## src/rtl/ex_mem_wb_regs_if.sv

```systemverilog
// ex_mem_wb_regs_if
//   Groups the EX-stage inputs, data-memory bus and forwarding/write-back
//   outputs of the EX/MEM + MEM/WB pipeline-register block.
//   master : drives EX inputs, flush and memory responses (pipeline/testbench)
//   slave  : the ex_mem_wb_regs block itself
// Signals
//   ex_valid, ex_rd_addr[4:0], ex_reg_write, ex_mem_read, ex_mem_write,
//   ex_alu_result[XLEN], ex_store_data[XLEN], flush      : EX stage -> block
//   dmem_req, dmem_we, dmem_addr[XLEN], dmem_wdata[XLEN] : block -> memory
//   dmem_ready, dmem_rdata[XLEN]                         : memory -> block
//   ex_mem_rd_addr, ex_mem_reg_write, ex_mem_fwd_data    : EX/MEM forwarding
//   mem_wb_rd_addr, mem_wb_reg_write, mem_wb_wr_data     : MEM/WB / regfile write
//   stall                                                : freeze front end
interface ex_mem_wb_regs_if #(
    parameter int XLEN = 32
);
    logic            ex_valid;
    logic [4:0]      ex_rd_addr;
    logic            ex_reg_write;
    logic            ex_mem_read;
    logic            ex_mem_write;
    logic [XLEN-1:0] ex_alu_result;
    logic [XLEN-1:0] ex_store_data;
    logic            flush;

    logic            dmem_req;
    logic            dmem_we;
    logic [XLEN-1:0] dmem_addr;
    logic [XLEN-1:0] dmem_wdata;
    logic            dmem_ready;
    logic [XLEN-1:0] dmem_rdata;

    logic [4:0]      ex_mem_rd_addr;
    logic            ex_mem_reg_write;
    logic [XLEN-1:0] ex_mem_fwd_data;
    logic [4:0]      mem_wb_rd_addr;
    logic            mem_wb_reg_write;
    logic [XLEN-1:0] mem_wb_wr_data;
    logic            stall;

    modport master (
        output ex_valid, ex_rd_addr, ex_reg_write, ex_mem_read, ex_mem_write,
               ex_alu_result, ex_store_data, flush, dmem_ready, dmem_rdata,
        input  dmem_req, dmem_we, dmem_addr, dmem_wdata,
               ex_mem_rd_addr, ex_mem_reg_write, ex_mem_fwd_data,
               mem_wb_rd_addr, mem_wb_reg_write, mem_wb_wr_data, stall
    );

    modport slave (
        input  ex_valid, ex_rd_addr, ex_reg_write, ex_mem_read, ex_mem_write,
               ex_alu_result, ex_store_data, flush, dmem_ready, dmem_rdata,
        output dmem_req, dmem_we, dmem_addr, dmem_wdata,
               ex_mem_rd_addr, ex_mem_reg_write, ex_mem_fwd_data,
               mem_wb_rd_addr, mem_wb_reg_write, mem_wb_wr_data, stall
    );
endinterface

```

## src/rtl/ex_mem_wb_regs.sv

```systemverilog
// ex_mem_wb_regs
//   EX/MEM and MEM/WB pipeline registers with a data-memory handshake.
//   A memory op held in EX/MEM requests the memory until dmem_ready; while
//   waiting, stall freezes the front end, EX/MEM holds and MEM/WB gets bubbles.
// Ports
//   clk   : rising-edge clock
//   rst_n : asynchronous active-low reset (clears both registers to bubbles)
//   bus   : ex_mem_wb_regs_if.slave (EX inputs, dmem bus, forwarding outputs)
module ex_mem_wb_regs #(
    parameter int XLEN = 32
) (
    input  logic               clk,
    input  logic               rst_n,
    ex_mem_wb_regs_if.slave    bus
);

    typedef enum logic {IDLE, WAIT_MEM} state_t;

    state_t          r_state;

    // EX/MEM register
    logic            r_em_valid;
    logic [4:0]      r_em_rd;
    logic            r_em_reg_write;
    logic            r_em_mem_read;
    logic            r_em_mem_write;
    logic [XLEN-1:0] r_em_alu;
    logic [XLEN-1:0] r_em_store;

    // MEM/WB register
    logic [4:0]      r_wb_rd;
    logic            r_wb_reg_write;
    logic [XLEN-1:0] r_wb_data;

    logic            w_mem_op;
    logic            w_stall;
    logic            w_take_ex;

    assign w_mem_op  = r_em_valid & (r_em_mem_read | r_em_mem_write);
    assign w_stall   = w_mem_op & ~bus.dmem_ready;
    assign w_take_ex = bus.ex_valid & ~bus.flush;

    assign bus.dmem_req   = w_mem_op;
    assign bus.dmem_we    = r_em_valid & r_em_mem_write;
    assign bus.dmem_addr  = r_em_alu;
    assign bus.dmem_wdata = r_em_store;
    assign bus.stall      = w_stall;

    // Loads are never forwarded from EX/MEM: their data does not exist yet.
    assign bus.ex_mem_rd_addr   = r_em_rd;
    assign bus.ex_mem_reg_write = r_em_valid & r_em_reg_write & ~r_em_mem_read
                                  & (r_em_rd != 5'd0);
    assign bus.ex_mem_fwd_data  = r_em_alu;

    assign bus.mem_wb_rd_addr   = r_wb_rd;
    assign bus.mem_wb_reg_write = r_wb_reg_write;
    assign bus.mem_wb_wr_data   = r_wb_data;

    // EX/MEM: hold while stalled (flush ignored), else take EX or a bubble.
    // Bubbles clear every field so a dead slot never shows stale values.
    always_ff @(posedge clk or negedge rst_n) begin
        if (!rst_n) begin
            r_em_valid     <= 1'b0;
            r_em_rd        <= '0;
            r_em_reg_write <= 1'b0;
            r_em_mem_read  <= 1'b0;
            r_em_mem_write <= 1'b0;
            r_em_alu       <= '0;
            r_em_store     <= '0;
        end else if (!w_stall) begin
            if (w_take_ex) begin
                r_em_valid     <= 1'b1;
                r_em_rd        <= bus.ex_rd_addr;
                r_em_reg_write <= bus.ex_reg_write;
                r_em_mem_read  <= bus.ex_mem_read;
                r_em_mem_write <= bus.ex_mem_write;
                r_em_alu       <= bus.ex_alu_result;
                r_em_store     <= bus.ex_store_data;
            end else begin
                r_em_valid     <= 1'b0;
                r_em_rd        <= '0;
                r_em_reg_write <= 1'b0;
                r_em_mem_read  <= 1'b0;
                r_em_mem_write <= 1'b0;
                r_em_alu       <= '0;
                r_em_store     <= '0;
            end
        end
    end

    // MEM/WB: bubble while stalled; otherwise retire EX/MEM. Stores never
    // write the register file.
    always_ff @(posedge clk or negedge rst_n) begin
        if (!rst_n) begin
            r_wb_rd        <= '0;
            r_wb_reg_write <= 1'b0;
            r_wb_data      <= '0;
        end else if (w_stall) begin
            r_wb_rd        <= '0;
            r_wb_reg_write <= 1'b0;
            r_wb_data      <= '0;
        end else begin
            r_wb_rd        <= r_em_rd;
            r_wb_reg_write <= r_em_valid & r_em_reg_write & ~r_em_mem_write
                              & (r_em_rd != 5'd0);
            r_wb_data      <= (r_em_valid & r_em_mem_read) ? bus.dmem_rdata
                                                           : r_em_alu;
        end
    end

    // Memory-wait tracker; reset abandons an outstanding request.
    always_ff @(posedge clk or negedge rst_n) begin
        if (!rst_n) begin
            r_state <= IDLE;
        end else begin
            case (r_state)
                IDLE:     if (w_mem_op && !bus.dmem_ready) r_state <= WAIT_MEM;
                WAIT_MEM: if (bus.dmem_ready)              r_state <= IDLE;
                default:  r_state <= IDLE;
            endcase
        end
    end

    // While waiting, the held EX/MEM op must still be requesting memory.
    a_wait_holds_req: assert property (
        @(posedge clk) disable iff (!rst_n)
        (r_state == WAIT_MEM) |-> bus.dmem_req
    );

endmodule

```

## src/flat_wrapper.sv

```systemverilog
// flat-port wrapper written by rule: the top's interface ports become plain ports
module ex_mem_wb_regs_flat 
#(
    parameter int XLEN = 32
)
  (clk, rst_n, bus_ex_valid, bus_ex_rd_addr, bus_ex_reg_write, bus_ex_mem_read, bus_ex_mem_write, bus_ex_alu_result, bus_ex_store_data, bus_flush, bus_dmem_ready, bus_dmem_rdata, bus_dmem_req, bus_dmem_we, bus_dmem_addr, bus_dmem_wdata, bus_ex_mem_rd_addr, bus_ex_mem_reg_write, bus_ex_mem_fwd_data, bus_mem_wb_rd_addr, bus_mem_wb_reg_write, bus_mem_wb_wr_data, bus_stall);
  ex_mem_wb_regs_if #(.XLEN(XLEN)) bus_i ();
  input  logic clk;
  input  logic rst_n;
  input wire logic [$bits(bus_i.ex_valid)-1:0] bus_ex_valid;
  input wire logic [$bits(bus_i.ex_rd_addr)-1:0] bus_ex_rd_addr;
  input wire logic [$bits(bus_i.ex_reg_write)-1:0] bus_ex_reg_write;
  input wire logic [$bits(bus_i.ex_mem_read)-1:0] bus_ex_mem_read;
  input wire logic [$bits(bus_i.ex_mem_write)-1:0] bus_ex_mem_write;
  input wire logic [$bits(bus_i.ex_alu_result)-1:0] bus_ex_alu_result;
  input wire logic [$bits(bus_i.ex_store_data)-1:0] bus_ex_store_data;
  input wire logic [$bits(bus_i.flush)-1:0] bus_flush;
  input wire logic [$bits(bus_i.dmem_ready)-1:0] bus_dmem_ready;
  input wire logic [$bits(bus_i.dmem_rdata)-1:0] bus_dmem_rdata;
  output wire logic [$bits(bus_i.dmem_req)-1:0] bus_dmem_req;
  output wire logic [$bits(bus_i.dmem_we)-1:0] bus_dmem_we;
  output wire logic [$bits(bus_i.dmem_addr)-1:0] bus_dmem_addr;
  output wire logic [$bits(bus_i.dmem_wdata)-1:0] bus_dmem_wdata;
  output wire logic [$bits(bus_i.ex_mem_rd_addr)-1:0] bus_ex_mem_rd_addr;
  output wire logic [$bits(bus_i.ex_mem_reg_write)-1:0] bus_ex_mem_reg_write;
  output wire logic [$bits(bus_i.ex_mem_fwd_data)-1:0] bus_ex_mem_fwd_data;
  output wire logic [$bits(bus_i.mem_wb_rd_addr)-1:0] bus_mem_wb_rd_addr;
  output wire logic [$bits(bus_i.mem_wb_reg_write)-1:0] bus_mem_wb_reg_write;
  output wire logic [$bits(bus_i.mem_wb_wr_data)-1:0] bus_mem_wb_wr_data;
  output wire logic [$bits(bus_i.stall)-1:0] bus_stall;
  assign bus_i.ex_valid = bus_ex_valid;
  assign bus_i.ex_rd_addr = bus_ex_rd_addr;
  assign bus_i.ex_reg_write = bus_ex_reg_write;
  assign bus_i.ex_mem_read = bus_ex_mem_read;
  assign bus_i.ex_mem_write = bus_ex_mem_write;
  assign bus_i.ex_alu_result = bus_ex_alu_result;
  assign bus_i.ex_store_data = bus_ex_store_data;
  assign bus_i.flush = bus_flush;
  assign bus_i.dmem_ready = bus_dmem_ready;
  assign bus_i.dmem_rdata = bus_dmem_rdata;
  assign bus_dmem_req = bus_i.dmem_req;
  assign bus_dmem_we = bus_i.dmem_we;
  assign bus_dmem_addr = bus_i.dmem_addr;
  assign bus_dmem_wdata = bus_i.dmem_wdata;
  assign bus_ex_mem_rd_addr = bus_i.ex_mem_rd_addr;
  assign bus_ex_mem_reg_write = bus_i.ex_mem_reg_write;
  assign bus_ex_mem_fwd_data = bus_i.ex_mem_fwd_data;
  assign bus_mem_wb_rd_addr = bus_i.mem_wb_rd_addr;
  assign bus_mem_wb_reg_write = bus_i.mem_wb_reg_write;
  assign bus_mem_wb_wr_data = bus_i.mem_wb_wr_data;
  assign bus_stall = bus_i.stall;
  ex_mem_wb_regs #(.XLEN(XLEN)) u_core (.clk(clk), .rst_n(rst_n), .bus(bus_i));
endmodule
```

## config.mk

```make
export PLATFORM = ihp-sg13g2
export DESIGN_NAME = ex_mem_wb_regs_flat
export DESIGN_NICKNAME = d
export VERILOG_FILES = /design/src/rtl/ex_mem_wb_regs_if.sv /design/src/rtl/ex_mem_wb_regs.sv /design/src/flat_wrapper.sv
export SDC_FILE = /design/constraint.sdc
export NUM_CORES = 1
export LEC_CHECK = 0
export BUFFER_PORTS_ARGS = -buffer_cell sg13g2_buf_2
export CORE_MARGIN = 24
export CORE_UTILIZATION = 40
export CTS_CLUSTER_SIZE = 7
export DETAILED_ROUTE_END_ITERATION = 8
export PLACE_DENSITY = 0.66
export RECOVER_POWER = 50
export SLEW_MARGIN = 20
export SYNTH_ARGS = -nofsm -noshare
export SYNTH_HDL_FRONTEND = slang
export SYNTH_SLANG_ARGS = --single-unit
```

## constraint.sdc

```tcl
create_clock -name clk -period 1.3 [get_ports clk]
set_clock_uncertainty 0.1 [all_clocks]
set_input_delay 0.195 -clock clk [delete_from_list [all_inputs] [get_ports clk]]
set_output_delay 0.195 -clock clk [all_outputs]
set_load 0.01 [all_outputs]
```

## ihp-sg13g2_excerpts/config.mk

```make
# Excerpt of ihp-sg13g2/config.mk
# A value set with ?= is a default, which the design's own settings replace.
export DONT_USE_CELLS += \
sg13g2_lgcp_1 \
sg13g2_sighold \
sg13g2_slgcp_1 \
sg13g2_dfrbp_2
export MIN_ROUTING_LAYER    ?= Metal2
export MAX_ROUTING_LAYER    ?= Metal5
```

## ihp-sg13g2_excerpts/tech.lef

```lef
# Excerpt of ihp-sg13g2/lef/sg13g2_tech.lef
LAYER Metal2
  TYPE ROUTING ;
  DIRECTION VERTICAL ;
  PITCH 0.48 ;
  WIDTH 0.20 ;
END Metal2
LAYER Metal3
  TYPE ROUTING ;
  DIRECTION HORIZONTAL ;
  PITCH 0.42 ;
  WIDTH 0.20 ;
END Metal3
LAYER Metal4
  TYPE ROUTING ;
  DIRECTION VERTICAL ;
  PITCH 0.48 ;
  WIDTH 0.20 ;
END Metal4
LAYER Metal5
  TYPE ROUTING ;
  DIRECTION HORIZONTAL ;
  PITCH 0.42 ;
  WIDTH 0.20 ;
END Metal5
# Excerpt of ihp-sg13g2/lef/sg13g2_stdcell.lef
SITE CoreSite
  CLASS CORE ;
  SIZE 0.48 BY 3.78 ;
END CoreSite
```

## ihp-sg13g2_excerpts/setRC.tcl

```tcl
# Excerpt of ihp-sg13g2/setRC.tcl
# Resistance in kohm and capacitance in pF, per um of wire. Final timing uses extracted values instead.
set_layer_rc -layer Metal2 -resistance 2.53519E-03 -capacitance 1.69121E-04
set_layer_rc -layer Metal3 -resistance 1.54329E-03 -capacitance 1.82832E-04
set_layer_rc -layer Metal4 -resistance 6.31424E-04 -capacitance 1.66454E-04
set_layer_rc -layer Metal5 -resistance 6.84051E-04 -capacitance 8.57431E-05
set_wire_rc -signal -resistance 2.07259E-03 -capacitance 1.73072E-04
set_wire_rc -clock -resistance 2.48603E-03 -capacitance 1.44812E-04
```

## ihp-sg13g2_excerpts/cells.lib

```liberty
/* An excerpt, not the whole library; the values are those that the flow read. Cells: for some kinds
   of gate, the type with the most total area after synthesis of the first run. It also covers part
   of the worst setup path after synthesis of the first run. Delay tables are given for some arcs of
   that path. Other cells, attributes and tables are omitted. */
/* ihp-sg13g2/lib/sg13g2_stdcell_typ_1p20V_25C.lib */
library (sg13g2_stdcell_typ_1p20V_25C) {
  delay_model : table_lookup;
  capacitive_load_unit (1,pf);
  leakage_power_unit : "1pW";
  time_unit : "1ns";
  voltage_unit : "1V";
  input_threshold_pct_fall : 50;
  input_threshold_pct_rise : 50;
  nom_temperature : 25;
  nom_voltage : 1.2;
  output_threshold_pct_fall : 50;
  output_threshold_pct_rise : 50;
  slew_lower_threshold_pct_fall : 20;
  slew_lower_threshold_pct_rise : 20;
  slew_upper_threshold_pct_fall : 80;
  slew_upper_threshold_pct_rise : 80;
  operating_conditions (sg13g2_stdcell_typ_1p20V_25C) {
    process : 1;
    temperature : 25;
    voltage : 1.2;
  }
  lu_table_template (TIMING_DELAY_7x7ds1) {
    variable_1 : input_net_transition;
    variable_2 : total_output_net_capacitance;
  }
  cell (sg13g2_and2_1) {
    area : 9.072;
    cell_leakage_power : 137.61;
    pin (X) {
      direction : "output";
      function : "(A*B)";
      max_capacitance : 0.3;
    }
    pin (A) {
      direction : "input";
      capacitance : 0.00254256;
      rise_capacitance : 0.00254437;
      fall_capacitance : 0.00254074;
    }
    pin (B) {
      direction : "input";
      capacitance : 0.00253612;
      rise_capacitance : 0.0025895;
      fall_capacitance : 0.00248274;
    }
  }
  cell (sg13g2_buf_16) {
    area : 45.36;
    cell_leakage_power : 1385.39;
    pin (X) {
      direction : "output";
      function : "A";
      max_capacitance : 4.8;
    }
    pin (A) {
      direction : "input";
      capacitance : 0.0170499;
      rise_capacitance : 0.0173358;
      fall_capacitance : 0.016764;
    }
  }
  cell (sg13g2_buf_8) {
    area : 23.5872;
    pin (X) {
      direction : "output";
      function : "A";
      max_capacitance : 2.4;
      timing () {
        related_pin : "A";
        timing_sense : positive_unate;
        timing_type : combinational;
        cell_rise (TIMING_DELAY_7x7ds1) {
          index_1 ("0.0186, 0.0966, 0.174, 0.3294, 0.6408, 1.263, 2.5074");
          index_2 ("0.001, 0.1872, 0.312, 0.5184, 0.864, 1.44, 2.4");
          values ( \
            "0.0558704, 0.128711, 0.172578, 0.244419, 0.365035, 0.565099, 0.898737", \
            "0.0936785, 0.167695, 0.211413, 0.283443, 0.403843, 0.604508, 0.938082", \
            "0.118276, 0.194256, 0.23788, 0.309986, 0.430223, 0.630608, 0.964049", \
            "0.153844, 0.234287, 0.277558, 0.348997, 0.468887, 0.668695, 1.00243", \
            "0.202884, 0.292883, 0.335451, 0.406911, 0.526009, 0.725633, 1.05896", \
            "0.269509, 0.377137, 0.419155, 0.489546, 0.608051, 0.806617, 1.13888", \
            "0.359444, 0.487487, 0.536873, 0.606497, 0.725066, 0.923544, 1.25452" \
          );
        }
      }
    }
    pin (A) {
      direction : "input";
      capacitance : 0.00856578;
      rise_capacitance : 0.00870885;
      fall_capacitance : 0.00842272;
    }
  }
  cell (sg13g2_dfrbpq_1) {
    area : 48.9888;
    cell_leakage_power : 510.516;
    pin (Q) {
      direction : "output";
      function : "IQ";
      max_capacitance : 0.3;
    }
    pin (CLK) {
      direction : "input";
      capacitance : 0.00276968;
      rise_capacitance : 0.00296935;
      fall_capacitance : 0.00253673;
    }
    pin (D) {
      direction : "input";
      capacitance : 0.00141962;
      rise_capacitance : 0.00140953;
      fall_capacitance : 0.00142972;
    }
    pin (RESET_B) {
      direction : "input";
      capacitance : 0.00508666;
      rise_capacitance : 0.00509659;
      fall_capacitance : 0.00507838;
    }
    ff (IQ,IQN) {
      clear : "RESET_B'";
      clocked_on : "CLK";
      next_state : "D";
    }
  }
  cell (sg13g2_mux2_1) {
    area : 18.144;
    cell_leakage_power : 246.339;
    pin (X) {
      direction : "output";
      function : "(!S*A0)+(S*A1)";
      max_capacitance : 0.3;
    }
    pin (A0) {
      direction : "input";
      capacitance : 0.00278055;
      rise_capacitance : 0.00282301;
      fall_capacitance : 0.00273808;
    }
    pin (A1) {
      direction : "input";
      capacitance : 0.00288461;
      rise_capacitance : 0.0029269;
      fall_capacitance : 0.00284232;
    }
    pin (S) {
      direction : "input";
      capacitance : 0.00505031;
      rise_capacitance : 0.00509659;
      fall_capacitance : 0.00500403;
    }
  }
  cell (sg13g2_nand2_1) {
    area : 7.2576;
    cell_leakage_power : 81.2456;
    pin (Y) {
      direction : "output";
      function : "!(A*B)";
      max_capacitance : 0.3;
    }
    pin (A) {
      direction : "input";
      capacitance : 0.00288593;
      rise_capacitance : 0.00292764;
      fall_capacitance : 0.00284422;
    }
    pin (B) {
      direction : "input";
      capacitance : 0.00297812;
      rise_capacitance : 0.00309603;
      fall_capacitance : 0.0028602;
    }
  }
  cell (sg13g2_nor3_2) {
    area : 16.3296;
    pin (Y) {
      direction : "output";
      function : "!(A+B+C)";
      max_capacitance : 0.6;
      timing () {
        related_pin : "A";
        timing_sense : negative_unate;
        timing_type : combinational;
        cell_rise (TIMING_DELAY_7x7ds1) {
          index_1 ("0.0186, 0.0966, 0.174, 0.3294, 0.6408, 1.263, 2.5074");
          index_2 ("0.001, 0.0468, 0.078, 0.1296, 0.216, 0.36, 0.6");
          values ( \
            "0.0698204, 0.274513, 0.411829, 0.638429, 1.01783, 1.65016, 2.70379", \
            "0.0948904, 0.301871, 0.439684, 0.66699, 1.04692, 1.67923, 2.73304", \
            "0.109775, 0.323608, 0.461461, 0.688967, 1.06903, 1.70201, 2.75691", \
            "0.128533, 0.362803, 0.502901, 0.731004, 1.11134, 1.74478, 2.79978", \
            "0.149125, 0.428172, 0.57874, 0.814054, 1.19694, 1.83053, 2.88534", \
            "0.168562, 0.527175, 0.698296, 0.957682, 1.35908, 2.00138, 3.05584", \
            "0.199321, 0.666973, 0.881741, 1.18385, 1.63132, 2.31513, 3.39595" \
          );
        }
      }
    }
    pin (A) {
      direction : "input";
      capacitance : 0.00575969;
      rise_capacitance : 0.00569391;
      fall_capacitance : 0.00582547;
    }
    pin (B) {
      direction : "input";
      capacitance : 0.0057518;
      rise_capacitance : 0.00575015;
      fall_capacitance : 0.00575344;
    }
    pin (C) {
      direction : "input";
      capacitance : 0.00557185;
      rise_capacitance : 0.00574315;
      fall_capacitance : 0.00540054;
    }
  }
}
```

# ---- After elaboration in Yosys (flattened, before gate mapping)
# Index checks and enable logic that the tools add are counted.
dict set report op_classes {
  n_mux 11
  bitwise 15
  n_reduce_logical 1
}
# cell count
set op_table {}
lappend op_table {{two-way mux 32 bit} 4}
lappend op_table {{AND 1 bit} 10}
lappend op_table {{two-way mux 5 bit} 2}
lappend op_table {{two-way mux 1 bit} 5}
lappend op_table {{nonzero test 5 bit} 1}
lappend op_table {{inverter 1 bit} 4}
lappend op_table {{OR 1 bit} 1}
dict set report totals {
  regBits 111
  inputBits 109
  out_inout_bits 143
  word_cells 37
}

# ---- Longest topological paths before layout
# Gate-level depths: netlist of the first run.
dict set report logic_depth {
  ltp_word 4
  mapped_depth 6
  depth_no_buf 3
}

# ---- Worst setup path before layout of the first run
# Ideal clock, no wire load.
dict set report synth_path {
  path_type {register to register}
  start {register u_core.r_em_valid}
  end {register u_core.r_em_store[30], in the netlist u_core.bus.dmem_wdata[30]}
  arrival_time_ns 0.728
  t_required_ns 1.078
  slack_ns 0.350
  path_stages_with_launch 6
  path_buffers 2
  synth_period_minus_slack_ns 0.950
  cell_sequence {dfrbpq_1 inv_2 nor3_2 buf_8 buf_8 mux2_1}
}
dict set report synth_via {
  elab_chain_cells 2
}
# item line
set synth_rtl {}
lappend synth_rtl {{start: declaration} ex_mem_wb_regs.sv:22} ;# logic r_em_valid;
lappend synth_rtl {{start signal: assignment} ex_mem_wb_regs.sv:63} ;# r_em_valid <= 1'b0;
lappend synth_rtl {{start signal: assignment} ex_mem_wb_regs.sv:72} ;# r_em_valid <= 1'b1;
lappend synth_rtl {{start signal: assignment} ex_mem_wb_regs.sv:80} ;# r_em_valid <= 1'b0;
lappend synth_rtl {{AND 1 bit} ex_mem_wb_regs.sv:39} ;# assign w_mem_op = r_em_valid & (r_em_mem_read | r_em_mem_write);
lappend synth_rtl {{AND 1 bit} ex_mem_wb_regs.sv:40} ;# assign w_stall = w_mem_op & ~bus.dmem_ready;
lappend synth_rtl {{end signal: assignment} ex_mem_wb_regs.sv:78} ;# r_em_store <= bus.ex_store_data;
lappend synth_rtl {{end: declaration} ex_mem_wb_regs.sv:28} ;# logic [XLEN-1:0] r_em_store;
# Every way passes these cells.
# A chain may end at the register's enable or synchronous reset.

# ---- Worst setup path after layout of the first run
dict set report layout_path {
  start {register u_core.r_em_mem_read}
  end {output port bus_stall}
}
dict set report layout_via {
  elab_chain_cells 3
}
# item line
set layout_rtl {}
lappend layout_rtl {{start: declaration} ex_mem_wb_regs.sv:25} ;# logic r_em_mem_read;
lappend layout_rtl {{start signal: assignment} ex_mem_wb_regs.sv:75} ;# r_em_mem_read <= bus.ex_mem_read;
lappend layout_rtl {{OR 1 bit} ex_mem_wb_regs.sv:39}
lappend layout_rtl {{AND 1 bit} ex_mem_wb_regs.sv:39}
lappend layout_rtl {{AND 1 bit} ex_mem_wb_regs.sv:40}
lappend layout_rtl {{end: declaration} flat_wrapper.sv:30} ;# output wire logic [$bits(bus_i.stall)-1:0] bus_stall;
# Every way passes these cells.

# ---- Use of the excerpt's cells after synthesis of the first run
# cell_type count total_area_um2
set synth_cells_by_type {}
lappend synth_cells_by_type {dfrbpq_1 111 5437.8}
lappend synth_cells_by_type {mux2_1 70 1270.1}
lappend synth_cells_by_type {and2_1 72 653.2}
lappend synth_cells_by_type {nand2_1 69 500.8}
lappend synth_cells_by_type {buf_16 7 317.5}
lappend synth_cells_by_type {buf_8 4 94.3}
lappend synth_cells_by_type {nor3_2 1 16.3}
lappend synth_cells_by_type {{types not in the excerpt (13)} 98 860.0}
lappend synth_cells_by_type {{all cells} 432 9150.0}

# ---- Slew, load and delay along the worst setup path after synthesis of the first run
# Ideal clock, no wire load.
dict set report synth_launch {
  path_type {register to register}
  launch_clock_arrival_ns 0.0000
}
# cell_type arc edge_in_out input_slew_ns load_cap_pF cell_delay_ns
set synth_arcs {}
lappend synth_arcs {dfrbpq_1 CLK->Q rise->rise 0.0000 0.0173 0.1948}
lappend synth_arcs {inv_2 A->Y rise->fall 0.0798 0.0058 0.0387}
lappend synth_arcs {nor3_2 A->Y fall->rise 0.0258 0.0087 0.1066}
lappend synth_arcs {buf_8 A->X rise->rise 0.0924 0.1354 0.1450}
lappend synth_arcs {buf_8 A->X rise->rise 0.0808 0.0312 0.0980}
lappend synth_arcs {mux2_1 S->X rise->fall 0.0316 0.0014 0.1454}
dict set report synth_path_end {
  arrival_time_ns 0.7285
  t_required_ns 1.0781
  slack_ns 0.3496
}

==> flow_summary.yaml, run 1 <==
outcome:
  outcome: "finished, violations left"
  violations: "max-fanout violations"
floorplanning:
  tap_cells: 0
  die_x_um: 199
  num_rows: 39
  core-area_um2: 22300
  die_area_um2: 39700
  start_util_pct: 41.1
  io_pins: 252
  die_h_um: 199
timing:
  drv_fanout: 1
  hold_ws_ns: 0.0502
  period_minus_slack_ns: 1.22
  slew_violations: 0
  fmax_ghz: 0.818
  finalCritPeriodShare_pct: 94.1
  slew-limit-headroom_pct: 90.5
  worstMarginPinSlew_ns: 0.238
  setup_viol: 0
  setup_ws_ns: 0.0773
  rsz0062_at_grt: "false"
  hold_violations: 0
final_layout:
  final_common_cell: "buf_2"
  nNetsFinal: 858
  fin_area_um2: 12600
  drive_gt1_share_pct: 34.1
  diodes: 0
  area_delta_synth_final_pct: 37.3
  layout_common_cells: "buf_2 (215), dfrbpq_1 (108), buf_1 (94), and2_1 (72), mux2_1 (70)"
cts:
  clockBufferDepth: 2
  cts_buffers: 17
  htreeDepth: 4
  cts.sinks: 111
  cts_tree: "built"
  clk_latency_ns: 0.29
  cts-root-buf: "buf_8"
  cts.clk_slew.worst_paths_ns: 0.03
flow_run:
  cap_violations: 0
logic_synthesis:
  ys_types: 20
  syn_nets: 541
  ys_warn_count: 1
  ys_seq_area_share_pct: 59.4
  netlist_area_um2: 9150
  ys_seq_elements: 111
  synth_cells: 432
  syn_area_per_cell_um2: 21.2
route:
  wire_per_inst_um: 31.3
  via_count: 3849
  drtIter0Drc: 179
  viasPerCell: 5.15
  ant_nets: 0
  wl_um: 23400
  route.detailed.drc: 0
  dr.pass1.iters: 4
critical_path:
  rr_worst_depth: 6
  worstPathArrival_ns: 0.93
  required_ns: 1.00
  critPathKind: "flop to primary output"
  worstSetupEndpointType: "primary output"
  start_kind: "flop"
  cp_max_fo: 8
placed_design:
  dpl.hpwl_um: 19400
  place_ws_ns: -0.0972
  dpl_cell_area_um2: 11300
  place_congestion: 0.614
  io_buffers: 251
global_routing:
  overflow: 0
  grt_pass1_wl_um: 33800
  grt_max_degree: 17
  grt.total_usage_pct: 7.88
  antenna_found_initial: 0
  grt_pass1_vias: 4235
power_and_ir_drop:
  leakagePower_nw: 704
  seqPwrFrac_pct: 58.8
  swShare_pct: 15.3
  clock_power_share_pct: 33.3
  irDropWorstVdd_uv: 8020
  internal_power_w: 0.00703
  power_switching_w: 0.00127
  p_comb_share_pct: 7.9
  power_density_nw_per_um2: 661
min_path:
  holdPathStages: 3
  hold_path_class: "primary input to flop"
-- cell families (layout without fill, tap and decap cells) --
family	count (synthesis)	count (layout)	share of synthesized area, %
compound gates	34	34	3.41
buf+inv	61	377	9.10
flops	111	111	59.4
mux	70	70	13.9
simple gates	156	156	14.2
-- final timing paths --
check / slack [ns] / end / startpoint
setup / recovery: 0.08 / bus_stall / u_core.r_em_mem_read
hold / removal: 0.05 / u_core.r_em_mem_write / bus_dmem_ready
setup reg to reg: 0.12 / u_core.bus.dmem_addr[10] / u_core.r_em_mem_read
hold reg to reg: 0.17 / u_core.bus.mem_wb_reg_write / u_core.r_em_mem_write
max in group asynchronous: 0.43 / u_core.bus.mem_wb_wr_data[8] / rst_n
min in group asynchronous: 0.27 / u_core.bus.ex_mem_rd_addr[4] / rst_n
-- routing by layer --
metal / vias up / GRT usage, % / wire length (um)
Metal1: 2106 / - / -
Metal2: 1714 / 19.4 / 12500
Metal3: 29 / 12.8 / 10800
Metal4: 0 / 0 / 103
Metal5: - / 0 / 0
-- cell type report --
type	count	area [um^2]
Clock inverter	1	5.44
Inverter	2	12.7
Multi-Input combinational cell	260	2900
Sequential cell	111	5440
Clock buffer	17	749
Fill cell	1213	9730
Timing Repair Buffer	357	3450
-- state kept, by name, summed over array words and instances (netlist names) --
signal                       flops
u_core.bus.mem_wb_rd_addr        5
u_core.bus.dmem_addr            32
u_core.r_em_mem_write            1
u_core.r_em_reg_write            1
u_core.bus.dmem_wdata           32
u_core.bus.mem_wb_reg_write      1
u_core.r_em_valid                1
u_core.bus.ex_mem_rd_addr        5
u_core.bus.mem_wb_wr_data       32
u_core.r_em_mem_read             1
-- cells in the mapped netlist, drive strengths merged --
library cell    n  area share, %
and2           72            7.1
inv             2           0.14
mux2           70             14
buf            59            9.0
nand2          69            5.5
nor3            2           0.28
a21o            1           0.14
dfrbpq        111             59
nor2b           7           0.69
nor4            2           0.24
a21oi          32            3.2
or2             2           0.20
nor2            2           0.16
o21ai           1          0.099
-- stage by stage --
stage / power, W / cells / setup TNS [ns] / utilization, %
5_1_grt: 0.00855 / 748 / 0 / 56.4
4_1_cts: 0.00840 / 748 / 0 / 56.7
3_3_place_gp: 0.00552 / 694 / 0 / 50.7
3_5_place_dp: 0.00554 / 696 / -1.93 / 50.8
6_report: 0.00830 / 748 / 0 / 56.4
2_1_floorplan: 0.00518 / 432 / 0 / -
-- timing repair --
item / 4_1_cts / 5_1_grt
setup buffers: 2 / 0
hold buffers: 33 / 0
resized for setup: 5 / 9
hold endpoints to repair: 33 / 0
endpoints found under the setup margin: 31 / 29
pin swaps: 1 / 1
-- power by group through the flow --
stage	registers [W]	logic, W	clock network, W
after floorplan	0.00494	0.000240	0
after global placement	0.00491	0.000611	0
after detailed placement	0.00492	0.000621	0
after CTS	0.00488	0.000687	0.00283
after global routing	0.00489	0.000718	0.00294
final	0.00488	0.000659	0.00276
-- worst max-delay path: stages (launching register included) --
cell,delay (ns)
dfrbpq_2,0.20
nor2_1,0.05
nor3_2,0.13
buf_8,0.11
buf_8,0.08
buf_8,0.07
Note: power is estimated with default switching activity, not from simulation.
==> run 2: changes to the inputs <==
- ABC_AREA: not set -> 1
- PLACE_DENSITY: 0.66 -> 0.64
==> flow_summary.yaml, run 2 <==
outcome:
  outcome: "finished, violations left"
  violations: "max-fanout violations"
timing:
  finalCritPeriodShare_pct: 95.1
  rsz0062_at_grt: "true"
  setup_viol: 0
  fmax_ghz: 0.809
  hold_ws_ns: 0.0236
  hold_violations: 0
  slew_violations: 0
  worstMarginPinSlew_ns: 0.248
  drv_fanout: 1
  period_minus_slack_ns: 1.24
  slew-limit-headroom_pct: 90.1
  setup_ws_ns: 0.0633
floorplanning:
  start_util_pct: 41.1
  die_h_um: 207
  io_pins: 252
  tap_cells: 0
  die_area_um2: 43000
  die_x_um: 207
  num_rows: 41
  core-area_um2: 24700
route:
  viasPerCell: 5.24
  wl_um: 27300
  wire_per_inst_um: 29.2
  drtIter0Drc: 200
  via_count: 4910
  route.detailed.drc: 0
  dr.pass1.iters: 4
  ant_nets: 0
power_and_ir_drop:
  clock_power_share_pct: 33.0
  power_density_nw_per_um2: 610
  seqPwrFrac_pct: 57.7
  swShare_pct: 16.5
  leakagePower_nw: 781
  irDropWorstVdd_uv: 18300
  p_comb_share_pct: 9.3
  internal_power_w: 0.00708
  power_switching_w: 0.00140
critical_path:
  path_cells: "nand2_2, buf_2, a21oi_2, buf_8, buf_8"
  reg2reg_slack_ns: 0.06
  critPathKind: "flop to primary output"
  startpoint: "u_core.r_em_valid"
  worstSetupEndpointType: "primary output"
  cpPeakStageDelay_ns: 0.20
  r2r-start: "u_core.r_em_valid"
  crit_top_cell: "buf_8"
  cp_max_fo: 6
  start_kind: "flop"
  critPathSlowestCell: "dfrbpq_2"
  required_ns: 1.00
  worstPathArrival_ns: 0.94
logic_synthesis:
  syn_area_per_cell_um2: 17.1
  ys_warn_count: 1
  netlist_area_um2: 10200
  yosysMostFrequentCell: "nand2_2"
  ys_seq_area_share_pct: 53.5
  ys_types: 17
  ys.flop_type: "dfrbpq_1"
  synthTopCellsByCount: "nand2_2 (141), dfrbpq_1 (111), nor2b_1 (77)"
  syn_nets: 703
  synth_cells: 594
  ys_seq_elements: 111
  synth_top_area_share_pct: 53.5
  netlist_top_cells_area: "dfrbpq_1 (54%), nand2_2 (15%), nor2b_1 (6.9%), nand3_1 (6.5%), nand2_1 (5.1%)"
  yosys.area.top_type: "dfrbpq_1"
cts:
  cts-root-buf: "buf_8"
  cts.clk_slew.worst_paths_ns: 0.03
  clk_latency_ns: 0.30
  cts_buffers: 17
  clockBufferDepth: 2
  htreeDepth: 4
  cts.sinks: 111
  cts_tree: "built"
final_layout:
  layout_common_cells: "buf_2 (205), nand2_2 (142), buf_1 (134), dfrbpq_1 (109), nor2b_1 (77)"
  area_delta_synth_final_pct: 36.6
  diodes: 0
  post-route-util_pct: 56.2
  drive_gt1_share_pct: 41.5
  final_common_cell: "buf_2"
  nNetsFinal: 1047
flow_run:
  cap_violations: 0
global_routing:
  grt_pass1_wl_um: 39400
  grt_max_degree: 17
  antenna_found_initial: 0
  overflow: 0
  grt.total_usage_pct: 8.30
  grt_pass1_vias: 5301
placed_design:
  dpl.hpwl_um: 21900
  place_ws_ns: 0.0358
  io_buffers: 251
  place_congestion: 0.569
min_path:
  hp-start: "bus_ex_store_data[25]"
  hold_path_class: "primary input to flop"
[run 2: cell types whose count changed after synthesis, moves of 3 or more]
| cell | change |
|---|---|
| nor2_1 | +3 |
| mux2_1 | -70 |
| buf_2 | +8 |
| and2_1 | -72 |
| nor2b_1 | +70 |
| buf_4 | -6 |
| nand3_1 | +73 |
| inv_1 | +3 |
| buf_1 | +14 |
| nand2_2 | +141 |
[run 2: repair_timing]
| item | CTS | global route |
|---|---|---|
| setup buffers | 5 | 11 |
| hold endpoints to repair | 34 | 6 |
| resized for setup | 2 | 6 |
| pin swaps | 3 | 3 |
| setup endpoints to repair | 2 | 3 |
| hold buffers | 34 | 6 |
[run 2: power groups by stage]
stage | clock [W] | combinational [W] | sequential (W)
after floorplan | 0 | 0.000309 | 0.00494
after CTS | 0.00286 | 0.000803 | 0.00489
final | 0.00280 | 0.000790 | 0.00489
after detailed placement | 0 | 0.000736 | 0.00493
after global placement | 0 | 0.000726 | 0.00492
after global routing | 0.00297 | 0.000861 | 0.00489
[run 2: final timing paths]
check | depth (start not counted) | to
worst min-delay path | 4 | u_core.bus.dmem_wdata[25]
worst max register to register | 10 | u_core.bus.mem_wb_wr_data[10]
min in group asynchronous | 1 | u_core.bus.dmem_addr[31]
max in group asynchronous | 3 | u_core.bus.dmem_wdata[28]
worst max-delay path | 5 | bus_stall
worst min register to register | 2 | u_core.bus.dmem_wdata[30]
[run 2: cell families after synthesis]
| group | after synthesis | synth area share [%] |
|---|---|---|
| and+or+nand+nor | 369 | 34.1 |
| DFF | 111 | 53.5 |
| buffers and inverters | 80 | 9.27 |
| AOI/OAI and AO/OA | 34 | 3.09 |
[run 2: metal layers]
metal	routed length [um]	up-vias	GRT usage [%]	part of all wire, %
Metal1	-	2626	-	-
Metal2	14400	2207	20.3	53
Metal4	532	0	0.134	1.9
Metal3	12400	77	13.5	45
Metal5	0	-	0	0
[run 2: layout make-up]
type,count,area [um^2]
clock buffers,17,749
clock inverters,1,5.44
fillers,1374,10800
inverters,6,36.3
multi-input cells,403,3780
flip-flops and latches,111,5440
repair buffers,399,3870
[run 2: critical path, delay by kind of cell, from the launching register on]
kind / cells / cell delay, ns
flip-flops: 1 / 0.20
buffers and inverters: 3 / 0.27
AO/OA/AOI/OAI: 1 / 0.10
AND/OR/NAND/NOR: 1 / 0.07
[run 2: metrics by stage]
step / total power [W] / setup TNS [ns] / cell area, um^2 / cells
CTS: 0.00854 / 0 / 13800 / 920
finish: 0.00847 / 0 / 13900 / 937
floorplan: 0.00525 / 0 / 10200 / 594
global route: 0.00873 / -0.0185 / 13900 / 937
global placement: 0.00565 / 0 / 12500 / 863
detailed placement: 0.00566 / 0 / 12500 / 863
==> run 3: changes to the inputs <==
- CELL_PAD_IN_SITES_DETAIL_PLACEMENT: not set -> 1
- CELL_PAD_IN_SITES_GLOBAL_PLACEMENT: not set -> 2
- CORE_UTILIZATION: 40 -> 31
- PLACE_DENSITY: 0.64 -> 0.78
==> flow_summary.yaml, run 3 (synthesized netlist as in run 2, its figures left out) <==
global_routing:
  grt.total_usage_pct: 7.44
  antenna_found_initial: 0
  grt_pass1_vias: 5535
  overflow: 0
  grt_pass1_wl_um: 42900
  grt_max_degree: 17
critical_path:
  rr_worst_depth: 7
  cp_max_fo: 5
  start_kind: "flop"
  r2r-start: "u_core.r_em_valid"
  startpoint: "u_core.r_em_valid"
  worstPathArrival_ns: 0.95
  critPathKind: "flop to primary output"
  worstSetupEndpointType: "primary output"
  required_ns: 1.00
route:
  ant_nets: 0
  dr.pass1.iters: 4
  wl_um: 29900
  viasPerCell: 5.33
  via_count: 4876
  wire_per_inst_um: 32.7
  drtIter0Drc: 220
  route.detailed.drc: 0
placed_design:
  place_congestion: 0.601
  dp_cells: 858
  dpl.hpwl_um: 24600
  io_buffers: 251
  place_ws_ns: 0.0607
min_path:
  hp-start: "bus_ex_store_data[8]"
  holdPathStages: 4
  hold_path_class: "primary input to flop"
power_and_ir_drop:
  swShare_pct: 16.8
  clock_power_share_pct: 33.2
  seqPwrFrac_pct: 57.6
  p_comb_share_pct: 9.2
  power_switching_w: 0.00142
  internal_power_w: 0.00706
  irDropWorstVdd_uv: 8040
  power_density_nw_per_um2: 622
  leakagePower_nw: 1170
floorplanning:
  die_area_um2: 52500
  start_util_pct: 31.6
  io_pins: 252
  core-area_um2: 32100
  die_x_um: 229
  die_h_um: 229
  tap_cells: 0
  num_rows: 47
timing:
  setup_ws_ns: 0.0582
  hold_violations: 0
  finalCritPeriodShare_pct: 95.5
  slew-limit-headroom_pct: 88.9
  worstMarginPinSlew_ns: 0.277
  fmax_ghz: 0.805
  rsz0062_at_grt: "true"
  setup_viol: 0
  hold_ws_ns: 0.0240
  slew_violations: 0
  period_minus_slack_ns: 1.24
  drv_fanout: 1
cts:
  htreeDepth: 4
  cts.clk_slew.worst_paths_ns: 0.03
  cts_tree: "built"
  cts.sinks: 111
  cts-root-buf: "buf_8"
  clockBufferDepth: 2
  cts_buffers: 17
  clk_latency_ns: 0.30
final_layout:
  post-route-util_pct: 42.4
  nNetsFinal: 1025
  final_common_cell: "buf_2"
  area_delta_synth_final_pct: 34.3
  diodes: 0
  fin_cells: 915
  drive_gt1_share_pct: 41.0
  layout_common_cells: "buf_2 (197), nand2_2 (141), buf_1 (130), dfrbpq_1 (109), nor2b_1 (77)"
flow_run:
  cap_violations: 0
outcome:
  outcome: "finished, violations left"
  violations: "max-fanout violations"
run 3: changes by cell type in the layout (fill, tap and decap cells not counted):
cell	before	now
buf_8	11	10
nand2_1	70	71
buf_2	205	197
buf_4	10	5
dlygate4sd3_1	40	35
buf_1	134	130
nand2_2	142	141
buf_16	16	17
run 3: final cells by class:
cell class | count | area [um^2]
Clock inverter | 1 | 5.44
Multi-Input combinational cell | 403 | 3780
Sequential cell | 111 | 5440
Timing Repair Buffer | 377 | 3630
Fill cell | 2290 | 18500
Clock buffer | 17 | 749
Inverter | 6 | 36.3
run 3: what timing repair did:
action	4_1_cts	5_1_grt
setup endpoints to repair	2	2
gates resized for setup	7	3
hold buffers	35	0
endpoints found under the hold margin	35	0
setup buffers	0	4
pin swaps	0	3
run 3: power by group through the flow:
stage               clock, W  sequential [W]  combinational [W]
floorplan                  0         0.00494           0.000309
global placement           0         0.00492           0.000731
detailed placement         0         0.00493           0.000745
CTS                  0.00287         0.00489           0.000817
global route         0.00298         0.00490           0.000853
finish               0.00282         0.00489           0.000782
run 3: path summary, 6_finish.rpt:
path	to	slack [ns]
setup / recovery	bus_stall	0.06
hold / removal	u_core.bus.dmem_wdata[8]	0.02
setup reg to reg	u_core.bus.dmem_addr[20]	0.13
hold reg to reg	u_core.bus.dmem_wdata[8]	0.21
max in group asynchronous	u_core.bus.dmem_addr[16]	0.23
min in group asynchronous	u_core.bus.dmem_wdata[23]	0.20
run 3: layer usage:
metal | track usage (%) | routed length [um] | share of wire, %
Metal2 | 18.0 | 15800 | 53
Metal3 | 12.4 | 14100 | 47
Metal4 | 0 | 117 | 0.39
Metal5 | 0 | 7 | 0.023
run 3: critical path, cell delays in order, from the launching register on:
cell	delay, ns
dfrbpq_2	0.20
nand2_2	0.07
buf_4	0.10
a21oi_2	0.08
buf_8	0.09
buf_2	0.09
run 3: stage by stage:
stage	instance area [um^2]	TNS, ns	total power [W]
final	13600	0	0.00848
after global routing	13600	-0.00752	0.00873
after CTS	13800	0	0.00857
after detailed placement	12400	0	0.00568
after global placement	12400	0	0.00566
after floorplan	10200	0	0.00525
